`src/rtl/accel_spi_pkg.sv`:
```
// Shared constants, FSM encoding and register-read decode for the accelerometer SPI responder.
package accel_spi_pkg;

    localparam int unsigned BYTE_W    = 8;
    localparam int unsigned CNT_W     = 16;
    localparam int unsigned BIT_CNT_W = 3;

    localparam logic [BYTE_W-1:0] CMD_WRITE = 8'h0A;
    localparam logic [BYTE_W-1:0] CMD_READ  = 8'h0B;

    localparam logic [BYTE_W-1:0] ADDR_DEVID_AD   = 8'h00;
    localparam logic [BYTE_W-1:0] ADDR_DEVID_MST  = 8'h01;
    localparam logic [BYTE_W-1:0] ADDR_PARTID     = 8'h02;
    localparam logic [BYTE_W-1:0] ADDR_XDATA      = 8'h08;
    localparam logic [BYTE_W-1:0] ADDR_YDATA      = 8'h09;
    localparam logic [BYTE_W-1:0] ADDR_ZDATA      = 8'h0A;
    localparam logic [BYTE_W-1:0] ADDR_SOFT_RESET = 8'h1F;
    localparam logic [BYTE_W-1:0] ADDR_POWER_CTL  = 8'h2D;

    localparam logic [BYTE_W-1:0] ID_DEVID_AD  = 8'hAD;
    localparam logic [BYTE_W-1:0] ID_DEVID_MST = 8'h1D;
    localparam logic [BYTE_W-1:0] ID_PARTID    = 8'hF2;

    localparam logic [BYTE_W-1:0] SOFT_RESET_KEY = 8'h52;

    typedef enum logic [2:0] {
        IDLE    = 3'd0,
        CMD     = 3'd1,
        ADDR    = 3'd2,
        DATA_RD = 3'd3,
        DATA_WR = 3'd4,
        IGNORE  = 3'd5
    } state_e;

    typedef struct packed {
        logic [BYTE_W-1:0] x;
        logic [BYTE_W-1:0] y;
        logic [BYTE_W-1:0] z;
    } sample_t;

    // Read-side register map; SOFT_RESET and unmapped addresses read zero.
    function automatic logic [BYTE_W-1:0] reg_read(input logic [BYTE_W-1:0] addr,
                                                   input sample_t           snap,
                                                   input logic [BYTE_W-1:0] pwr);
        logic [BYTE_W-1:0] val;
        case (addr)
            ADDR_DEVID_AD:  val = ID_DEVID_AD;
            ADDR_DEVID_MST: val = ID_DEVID_MST;
            ADDR_PARTID:    val = ID_PARTID;
            ADDR_XDATA:     val = snap.x;
            ADDR_YDATA:     val = snap.y;
            ADDR_ZDATA:     val = snap.z;
            ADDR_POWER_CTL: val = pwr;
            default:        val = 8'h00;
        endcase
        return val;
    endfunction

endpackage

```
`src/rtl/spi_sync_edge.sv`:
```
// Two-flop synchronizer for one asynchronous SPI pin, with rise/fall pulses on the synchronized level.
module spi_sync_edge #(
    parameter logic IDLE_LVL = 1'b0
) (
    input  logic clk,
    input  logic rst,
    input  logic din,
    output logic sync,
    output logic rise_c,
    output logic fall_c
);

    logic meta;
    logic prev;

    always_ff @(posedge clk) begin
        if (rst) begin
            meta <= IDLE_LVL;
            sync <= IDLE_LVL;
            prev <= IDLE_LVL;
        end else begin
            meta <= din;
            sync <= meta;
            prev <= sync;
        end
    end

    assign rise_c = sync & ~prev;
    assign fall_c = ~sync & prev;

endmodule

```
`src/rtl/accel_spi_responder.sv`:
```
// SPI mode-0 slave emulating a small accelerometer register file (ID, XYZ sample, POWER_CTL, SOFT_RESET).
module accel_spi_responder
    import accel_spi_pkg::*;
#(
    parameter logic [7:0] REG_RESET_POWER_CTL = 8'h00
) (
    input  logic              clk,
    input  logic              rst,
    input  logic              acl_csn,
    input  logic              acl_sclk,
    input  logic              acl_mosi,
    output logic              acl_miso,
    output logic              acl_miso_oe,
    input  logic [BYTE_W-1:0] x_data,
    input  logic [BYTE_W-1:0] y_data,
    input  logic [BYTE_W-1:0] z_data,
    output logic [BYTE_W-1:0] power_ctl,
    output logic              soft_reset_pulse,
    output logic [CNT_W-1:0]  rd_count,
    output logic [CNT_W-1:0]  wr_count
);

    logic csn_s, csn_rise, csn_fall;
    logic sclk_s, sclk_rise, sclk_fall;
    logic mosi_s, unused_mosi_rise, unused_mosi_fall;

    spi_sync_edge #(.IDLE_LVL(1'b1)) u_sync_csn (
        .clk(clk), .rst(rst), .din(acl_csn),
        .sync(csn_s), .rise_c(csn_rise), .fall_c(csn_fall)
    );

    spi_sync_edge #(.IDLE_LVL(1'b0)) u_sync_sclk (
        .clk(clk), .rst(rst), .din(acl_sclk),
        .sync(sclk_s), .rise_c(sclk_rise), .fall_c(sclk_fall)
    );

    spi_sync_edge #(.IDLE_LVL(1'b0)) u_sync_mosi (
        .clk(clk), .rst(rst), .din(acl_mosi),
        .sync(mosi_s), .rise_c(unused_mosi_rise), .fall_c(unused_mosi_fall)
    );

    state_e                 state_q, state_nxt;
    logic [BIT_CNT_W-1:0]   bit_cnt_q, bit_cnt_nxt;
    logic [BYTE_W-1:0]      rx_q, rx_nxt;
    logic [BYTE_W-1:0]      tx_q, tx_nxt;
    logic [BYTE_W-1:0]      addr_q, addr_nxt;
    logic                   wr_mode_q, wr_mode_nxt;
    sample_t                snap_q, snap_nxt;
    logic                   armed_q, armed_nxt;
    logic [1:0]             settle_q, settle_nxt;
    logic                   miso_nxt, miso_oe_nxt;
    logic [BYTE_W-1:0]      power_ctl_nxt;
    logic                   soft_reset_pulse_nxt;
    logic [CNT_W-1:0]       rd_count_nxt, wr_count_nxt;
    logic [BYTE_W-1:0]      rx_byte;
    logic                   last_bit;
    logic [BYTE_W-1:0]      addr_inc;

    always_ff @(posedge clk) begin
        if (rst) begin
            state_q          <= IDLE;
            bit_cnt_q        <= '0;
            rx_q             <= '0;
            tx_q             <= '0;
            addr_q           <= '0;
            wr_mode_q        <= 1'b0;
            snap_q           <= '0;
            armed_q          <= 1'b0;
            settle_q         <= '0;
            acl_miso         <= 1'b0;
            acl_miso_oe      <= 1'b0;
            power_ctl        <= REG_RESET_POWER_CTL;
            soft_reset_pulse <= 1'b0;
            rd_count         <= '0;
            wr_count         <= '0;
        end else begin
            state_q          <= state_nxt;
            bit_cnt_q        <= bit_cnt_nxt;
            rx_q             <= rx_nxt;
            tx_q             <= tx_nxt;
            addr_q           <= addr_nxt;
            wr_mode_q        <= wr_mode_nxt;
            snap_q           <= snap_nxt;
            armed_q          <= armed_nxt;
            settle_q         <= settle_nxt;
            acl_miso         <= miso_nxt;
            acl_miso_oe      <= miso_oe_nxt;
            power_ctl        <= power_ctl_nxt;
            soft_reset_pulse <= soft_reset_pulse_nxt;
            rd_count         <= rd_count_nxt;
            wr_count         <= wr_count_nxt;
        end
    end

    // A CSN that was already low when rst released is not a fresh transaction start.
    always_comb begin
        state_nxt            = state_q;
        bit_cnt_nxt          = bit_cnt_q;
        rx_nxt               = rx_q;
        tx_nxt               = tx_q;
        addr_nxt             = addr_q;
        wr_mode_nxt          = wr_mode_q;
        snap_nxt             = snap_q;
        settle_nxt           = {settle_q[0], 1'b1};
        armed_nxt            = armed_q | (settle_q[1] & csn_s);
        miso_nxt             = acl_miso;
        miso_oe_nxt          = ~csn_s;
        power_ctl_nxt        = power_ctl;
        soft_reset_pulse_nxt = 1'b0;
        rd_count_nxt         = rd_count;
        wr_count_nxt         = wr_count;
        rx_byte              = {rx_q[BYTE_W-2:0], mosi_s};
        last_bit             = (bit_cnt_q == 3'd7);
        addr_inc             = addr_q + 8'd1;

        if (csn_rise) begin
            state_nxt   = IDLE;
            bit_cnt_nxt = '0;
        end else if (csn_fall && state_q == IDLE && armed_q) begin
            state_nxt   = CMD;
            bit_cnt_nxt = '0;
            snap_nxt    = '{x: x_data, y: y_data, z: z_data};
        end else if (sclk_rise && !csn_s) begin
            if (state_q inside {CMD, ADDR, DATA_RD, DATA_WR}) begin
                rx_nxt      = rx_byte;
                bit_cnt_nxt = bit_cnt_q + 3'd1;
            end
            if (last_bit) begin
                case (state_q)
                    CMD: begin
                        if (rx_byte == CMD_READ) begin
                            state_nxt   = ADDR;
                            wr_mode_nxt = 1'b0;
                        end else if (rx_byte == CMD_WRITE) begin
                            state_nxt   = ADDR;
                            wr_mode_nxt = 1'b1;
                        end else begin
                            state_nxt = IGNORE;
                        end
                    end
                    ADDR: begin
                        addr_nxt = rx_byte;
                        if (wr_mode_q) begin
                            state_nxt = DATA_WR;
                        end else begin
                            state_nxt = DATA_RD;
                            tx_nxt    = reg_read(rx_byte, snap_q, power_ctl);
                        end
                    end
                    DATA_RD: begin
                        addr_nxt     = addr_inc;
                        rd_count_nxt = rd_count + 16'd1;
                        tx_nxt       = reg_read(addr_inc, snap_q, power_ctl);
                    end
                    DATA_WR: begin
                        addr_nxt     = addr_inc;
                        wr_count_nxt = wr_count + 16'd1;
                        if (addr_q == ADDR_POWER_CTL) begin
                            power_ctl_nxt = rx_byte;
                        end else if (addr_q == ADDR_SOFT_RESET && rx_byte == SOFT_RESET_KEY) begin
                            power_ctl_nxt        = REG_RESET_POWER_CTL;
                            soft_reset_pulse_nxt = 1'b1;
                        end
                    end
                    default: ;
                endcase
            end
        end else if (sclk_fall && !csn_s && state_q == DATA_RD) begin
            miso_nxt = tx_q[BYTE_W-1];
            tx_nxt   = {tx_q[BYTE_W-2:0], 1'b0};
        end

        if (state_nxt != DATA_RD) begin
            miso_nxt = 1'b0;
        end
    end

endmodule

```
`config.mk`:
```
export PLATFORM = asap7
export DESIGN_NAME = accel_spi_responder
export DESIGN_NICKNAME = d
export VERILOG_FILES = /design/src/rtl/accel_spi_pkg.sv /design/src/rtl/spi_sync_edge.sv /design/src/rtl/accel_spi_responder.sv
export SDC_FILE = /design/constraint.sdc
export NUM_CORES = 1
export LEC_CHECK = 0
export ABC_CLOCK_PERIOD_IN_PS = 450
export BUFFER_PORTS_ARGS = -buffer_cell BUFx2_ASAP7_75t_R
export CAP_MARGIN = 15
export CELL_PAD_IN_SITES_DETAIL_PLACEMENT = 1
export CELL_PAD_IN_SITES_GLOBAL_PLACEMENT = 1
export CORE_ASPECT_RATIO = 0.8
export CORE_MARGIN = 0.75
export CORE_UTILIZATION = 47
export CORNER = TC
export CTS_CLUSTER_SIZE = 10
export DETAILED_ROUTE_END_ITERATION = 8
export MAX_ROUTING_LAYER = M5
export PLACE_DENSITY = 0.85
export SETUP_SLACK_MARGIN = 40.0
export SLEW_MARGIN = 20
export SYNTH_ARGS = -nofsm -noshare
export SYNTH_HDL_FRONTEND = slang
export SYNTH_SLANG_ARGS = --single-unit
export TNS_END_PERCENT = 20
```
`constraint.sdc`:
```
# times in ps, capacitances in fF
create_clock -name clk -period 450 [get_ports clk]
set_input_delay 0 -clock clk [delete_from_list [all_inputs] [get_ports clk]]
set_output_delay 0 -clock clk [all_outputs]
set_load 1 [all_outputs]
```
== Word level (Yosys, flattened, before mapping) ==
Cells that the tools add are included.

* Flip-flop bits (word level): 108
* Bits in latches: 0
* RAM bits: 0
* Memory bits (read-only): 0
* Logic and storage cells: 121
* Memories: 0

* Add/subtract/negate cells: 4
* Multiply operators: 0
* Divide/modulo/power cells: 0
* Magnitude comparators: 0
* Eq/ne operators: 25
* Shift-type cells: 0
* Multiplexer cells: 22
* Bitwise gates (word level): 15
* Reduce and logical (&&, ||, !) cells: 29

{| class="wikitable"
|+ Operators by type and width
! cell !! count
|-
| 8-bit one-hot mux with 7 select lines || 2
|-
| 8-bit by 4-bit equality test with 1-bit output, second input constant || 7
|-
| 8-bit two-way mux || 6
|-
| 16-bit by 1-bit adder with 16-bit output, second input constant || 2
|-
| 8-bit one-hot mux with 2 select lines || 2
|-
| 8-bit by 6-bit equality test with 1-bit output, second input constant || 3
|-
| 3-bit two-way mux || 7
|-
| 6-bit AND reduction || 3
|-
| 8-bit by 1-bit equality test with 1-bit output, second input constant || 2
|-
| 8-bit by 2-bit equality test with 1-bit output, second input constant || 2
|-
| 8-bit logical NOT || 2
|-
| 5-bit AND reduction || 3
|-
| 1-bit inverter || 9
|-
| 8-bit by 1-bit adder with 8-bit output, second input constant || 1
|-
| 8-bit by 5-bit equality test with 1-bit output, second input constant || 1
|-
| 8-bit by 7-bit equality test with 1-bit output, second input constant || 1
|-
| 4-bit AND reduction || 2
|-
| 2-bit nonzero test || 4
|-
| 7-bit OR reduction || 1
|-
| 3-bit by 2-bit equality test with 1-bit output, second input constant || 2
|-
| 3-bit equality test, second input constant || 2
|-
| 1-bit logical AND || 6
|-
| 3-bit one-hot mux with 2 select lines || 1
|-
| 1-bit bitwise AND || 5
|-
| other kinds (14) || 19
|}

== Depth between registers and ports, before layout ==
* Depth in word-level cells: 10
* Mapped depth: 9

== Modules after synthesis ==
A second synthesis with hierarchy kept.

* Cells, all modules: 677
* Area total of the unflattened synthesis: 84.812 µm²

{| class="wikitable"
|+ By module, submodules not included
! module !! instances !! cells an instance !! area each (µm²) !! seq. area each (µm²)
|-
| accel_spi_responder || 1 || 647 || 80.307 || 29.160
|-
| spi_sync_edge || 3 || 10 || 1.502 || 0.875
|}

== Worst setup path after synthesis ==
OpenSTA, ideal clock, no wires.

* Kind: reg2reg
* Start point: register wr_count[0]
* End point: register wr_count[15]
* Setup time: 20.6 ps
* Arrival time: 314.3 ps
* Path slack: 115.1 ps
* Cell stages (with the launch flop): 7
* Period minus slack after synthesis: 334.9 ps
* Cell sequence: DFFHQNx1 > OR3x1 > OR4x1 > OR4x1 > OR5x1 > OR4x1 > NAND2x1

* Word-level cells in the longest chain between the ends: 1

{| class="wikitable"
|+ Ends and longest elaborated chain
! item !! line !! source
|-
| start, declared || accel_spi_responder.sv:20 || <nowiki>output logic [CNT_W-1:0] wr_count</nowiki>
|-
| start signal, assigned || accel_spi_responder.sv:91 || <nowiki>wr_count <= wr_count_nxt;</nowiki>
|-
| 16-bit by 1-bit adder with 16-bit output || accel_spi_responder.sv:157 || <nowiki>wr_count_nxt = wr_count + 16'd1;</nowiki>
|}

No other way between the ends.
A chain may end at the register's enable or synchronous reset.

== Worst setup path after layout ==
* Start point: register u_sync_csn.sync
* End point: register rd_count[10]

* Word-level cells in the longest chain between the ends: 6
* Elaborated cells on any way between the ends: 10

{| class="wikitable"
|+ Ends and longest elaborated chain
! item !! line !! source
|-
| start, declared || spi_sync_edge.sv:8 || <nowiki>output logic sync,</nowiki>
|-
| start signal, assigned || spi_sync_edge.sv:23 || <nowiki>sync <= meta;</nowiki>
|-
| 1-bit inverter || spi_sync_edge.sv:29 || <nowiki>assign fall_c = ~sync & prev;</nowiki>
|-
| 1-bit bitwise AND || spi_sync_edge.sv:29 ||
|-
| 1-bit logical AND (2 in series) || accel_spi_responder.sv:119 || <nowiki>end else if (csn_fall && state_q == IDLE && armed_q) begin</nowiki>
|-
| 1-bit inverter (no line) || - ||
|-
| 5-bit AND reduction (no line) * || - ||
|-
| end signal, assigned || accel_spi_responder.sv:90 || <nowiki>rd_count <= rd_count_nxt;</nowiki>
|-
| end, declared || accel_spi_responder.sv:19 || <nowiki>output logic [CNT_W-1:0] rd_count,</nowiki>
|}

Every way passes the cells marked *; elsewhere a longest branch is shown, timed or not.

==> results.sh <==
export IMPL_synthCells=672
export IMPL_swShare_pct=25.3
export IMPL_outcome="finished, final reports clean"
export IMPL_cpMostUsedCell="OR5x1"
export IMPL_vias=6752
export IMPL_start_util_pct=48.2
export IMPL_synth_yosys_seq_area_share_pct=37.9
export IMPL_fill_cells=1281
export IMPL_holdWs_ps=5.47
export IMPL_hpwl_um=1380
export IMPL_max_stage_delay_ps=79
export IMPL_coreArea_um2=172
export IMPL_track_usage_pct=15.3
export IMPL_crit_chain="INVx1, OR4x1, OR5x1, OR5x1, OR3x1, AOI21x1"
export IMPL_crit_reg2reg_launch="u_sync_csn.sync$_SDFF_PP1_"
export IMPL_cts_buffers=9
export IMPL_grt_pass1_vias=6679
export IMPL_synth_seq_cells=108
export IMPL_num_io_pins=72
export IMPL_avgSynthCellArea_um2=0.124
export IMPL_die_w_um=16.4
export IMPL_clkLatencyLatePin_ps=71
export IMPL_hold_start="rst"
export IMPL_syn_nets=701
export IMPL_cts_setup_buffers=0
export IMPL_use_m3_pct=25.2
export IMPL_ys_flop_type="DFFHQNx1"
export IMPL_synthTopCellsByArea="DFFHQNx1, NAND2x1, OA211x2"
export IMPL_cp_max_fo=12
export IMPL_path_clk_slew_ps=33
export IMPL_path_buf_inv=1
export IMPL_slew_viol_final=0
export IMPL_grt_busiest_layer="M3"
export IMPL_power_leakage_nw=95.2
export IMPL_fin_crit_sh_pct=87.8
export IMPL_grt_ovfl_total=0
export IMPL_die_area_um2=219
export IMPL_wl_per_cell_um=2.34
export IMPL_hold_violations=0
export IMPL_synthDistinctLibCells=34
export IMPL_maxCapViolCount=0
export IMPL_startpoint_type="register"
export IMPL_num_rows=43
export IMPL_ys_warn_count=1
export IMPL_pwr_share_comb_pct=6.2
export IMPL_ant_nets=0
export IMPL_cp_slowest_cell="DFFHQNx1"
export IMPL_clock_path_buffers=2
export IMPL_cp_startpoint="u_sync_csn.sync$_SDFF_PP1_"
export IMPL_min_path_type="primary input to register"
export IMPL_worstPathArrival_ps=455
export IMPL_die_h_um=13.4
export IMPL_fin_crit_ps=395
export IMPL_place_congestion=0.628
export IMPL_switchingPower_w=0.000124
export IMPL_power_frac_seq_pct=58.3
export IMPL_nNetsFinal=834
export IMPL_drt_wl_total_um=2100
export IMPL_finalSetupViolCount=0
export IMPL_synth_area_um2=83.2
export IMPL_yosysMostFrequentCell="DFFHQNx1"
export IMPL_setup_tns_final_ps=0
export IMPL_synth_top_area_cell="DFFHQNx1"
export IMPL_vias_per_cell=7.54
export IMPL_drive_gt1_share_pct=37.7
export IMPL_h_tree_depth=3
export IMPL_drt_initial_drc_count=164
export IMPL_p_int_w=0.000368
export IMPL_clkPwrFrac_pct=35.5
export IMPL_required_ps=510
export IMPL_endpoint_kind="register"
export IMPL_grt_pass1_wl_um=3280
export IMPL_synth_commonest_cells="DFFHQNx1, INVx1, NAND2x1, OA211x2, OR3x1"
export IMPL_root_buffer="BUFx4"
export IMPL_path_class="register to register"
export IMPL_fmax_mhz=2530
export IMPL_dr_pass1_iters=4
export IMPL_async_flop_share_pct=0
export IMPL_grtUsagem2_pct=24.9
export IMPL_syn_to_final_growth_pct=16.6
export IMPL_io_buffers=71
export IMPL_m4_usage_pct=3.07
export IMPL_peakVddDrop_mv=2.16
export IMPL_antenna_cells=0
export IMPL_synth_top_area_share_pct=37.9
export IMPL_p_per_area_mw_per_mm2=5080
export IMPL_drc=0
export IMPL_grt_max_degree=49
export IMPL_relSlewSlack_pct=50.1
export IMPL_path_delay_family="simple AND/OR/NAND/NOR gates"
export IMPL_fin_worst_skew_ps=5.42
export IMPL_tightest_slew_ps=160
export IMPL_cts_tree="done"
export IMPL_rsz0062_at_grt="no"
export IMPL_cts_num_sinks=108
repair_timing:
item                                   CTS  global route
resized for setup                        0             0
hold buffers                            85             0
setup endpoints to repair                0             0
endpoints found under the hold margin   58             0
power groups by stage:
stage               Combinational, W  Clock, W  Sequential (W)
floorplan                  0.0000146         0        0.000299
finish                     0.0000306  0.000175        0.000287
global placement           0.0000195         0        0.000300
global route               0.0000320  0.000183        0.000287
CTS                        0.0000297  0.000175        0.000287
detailed placement         0.0000198         0        0.000300
worst reg2reg max path, stage delays in order (launching register included):
cell      delay, ps
DFFHQNx1         79
INVx1            33
OR4x1            78
OR5x1            76
OR5x1            65
OR3x1            40
AOI21x1          14
through the flow:
| stage | cell area, um^2 | instances | total power (W) | util, % | setup WS, ps |
|---|---|---|---|---|---|
| 2_1_floorplan | 83.2 | 672 | 0.000314 | - | 115 |
| 3_3_place_gp | 88.4 | 795 | 0.000319 | 51.3 | 68.8 |
| 3_5_place_dp | 88.4 | 795 | 0.000320 | 51.3 | 59.3 |
| 4_1_cts | 97.0 | 895 | 0.000492 | 56.2 | 59.8 |
| 5_1_grt | 97.0 | 895 | 0.000502 | 56.2 | 44.8 |
| 6_report | 97.0 | 895 | 0.000493 | 56.2 | 55.1 |
final timing paths:
| kind | cells after the start | slack [ps] | end |
|---|---|---|---|
| worst max-delay path | 6 | 55 | rd_count[10]$_SDFFE_PP0P_ |
| worst min-delay path | 4 | 5 | u_sync_csn.sync$_SDFF_PP1_ |
| worst max register to register | 6 | 55 | rd_count[10]$_SDFFE_PP0P_ |
| worst min register to register | 1 | 43 | u_sync_csn.sync$_SDFF_PP1_ |
registers in the layout, indices dropped and copies added (netlist names), 2 cells and up:
name,count
addr_q,8
bit_cnt_q,3
settle_q,2
wr_count,16
rx_q,7
snap_q,24
rd_count,16
state_q,3
power_ctl,8
tx_q,8
area by class of cell:
class	count	area, um^2	share of cell area, %
clock buffer	10	1.36	1.40
multi-input combinational	431	44.6	46.0
tap	86	2.51	2.59
timing repair buffer	161	11.8	12.2
inverter	94	4.13	4.26
sequential	108	31.5	32.5
clock inverter	5	1.02	1.05
cell families after synthesis:
kind of cell,share of synthesized area (%)
AND/OR/NAND/NOR,29.1
AO/OA/AOI/OAI,21.5
buffers and inverters,8.45
flip-flops,37.9
XOR/XNOR,3.12
layer usage:
| layer | wire length (um) | vias up |
|---|---|---|
| M7 | 0 | - |
| M6 | 0 | 0 |
| M5 | 89 | 0 |
| M4 | 189 | 109 |
| M3 | 1070 | 432 |
| M2 | 744 | 3609 |
| M1 | - | 2602 |
cells in the final DEF, fill, tap and decap left out, types with 2 or more instances in the layout:
cell / synthesis / layout
AND3x1: 32 / 32
OAI21x1: 13 / 13
INVx5: 0 / 2
AO221x1: 11 / 11
NOR2x1: 27 / 27
AND2x2: 37 / 37
NAND2x1: 63 / 63
OR3x1: 43 / 43
OA31x2: 2 / 2
DFFHQNx1: 108 / 108
XNOR2x2: 12 / 12
INVx1: 94 / 93
AND4x1: 15 / 15
OAI22x1: 2 / 2
OA211x2: 45 / 45
AO32x1: 13 / 13
XOR2x2: 2 / 2
NOR3x1: 2 / 2
AOI211x1: 5 / 5
OA21x2: 19 / 19
XNOR2x1: 2 / 2
BUFx4: 0 / 9
AOI22x1: 2 / 2
BUFx2: 36 / 156
OR5x1: 7 / 7
BUFx3: 2 / 5
AND5x1: 6 / 6
OR2x2: 9 / 9
AO21x1: 19 / 19
OR4x1: 23 / 23
AOI21x1: 16 / 16
Power figures use the tool's default switching activity.
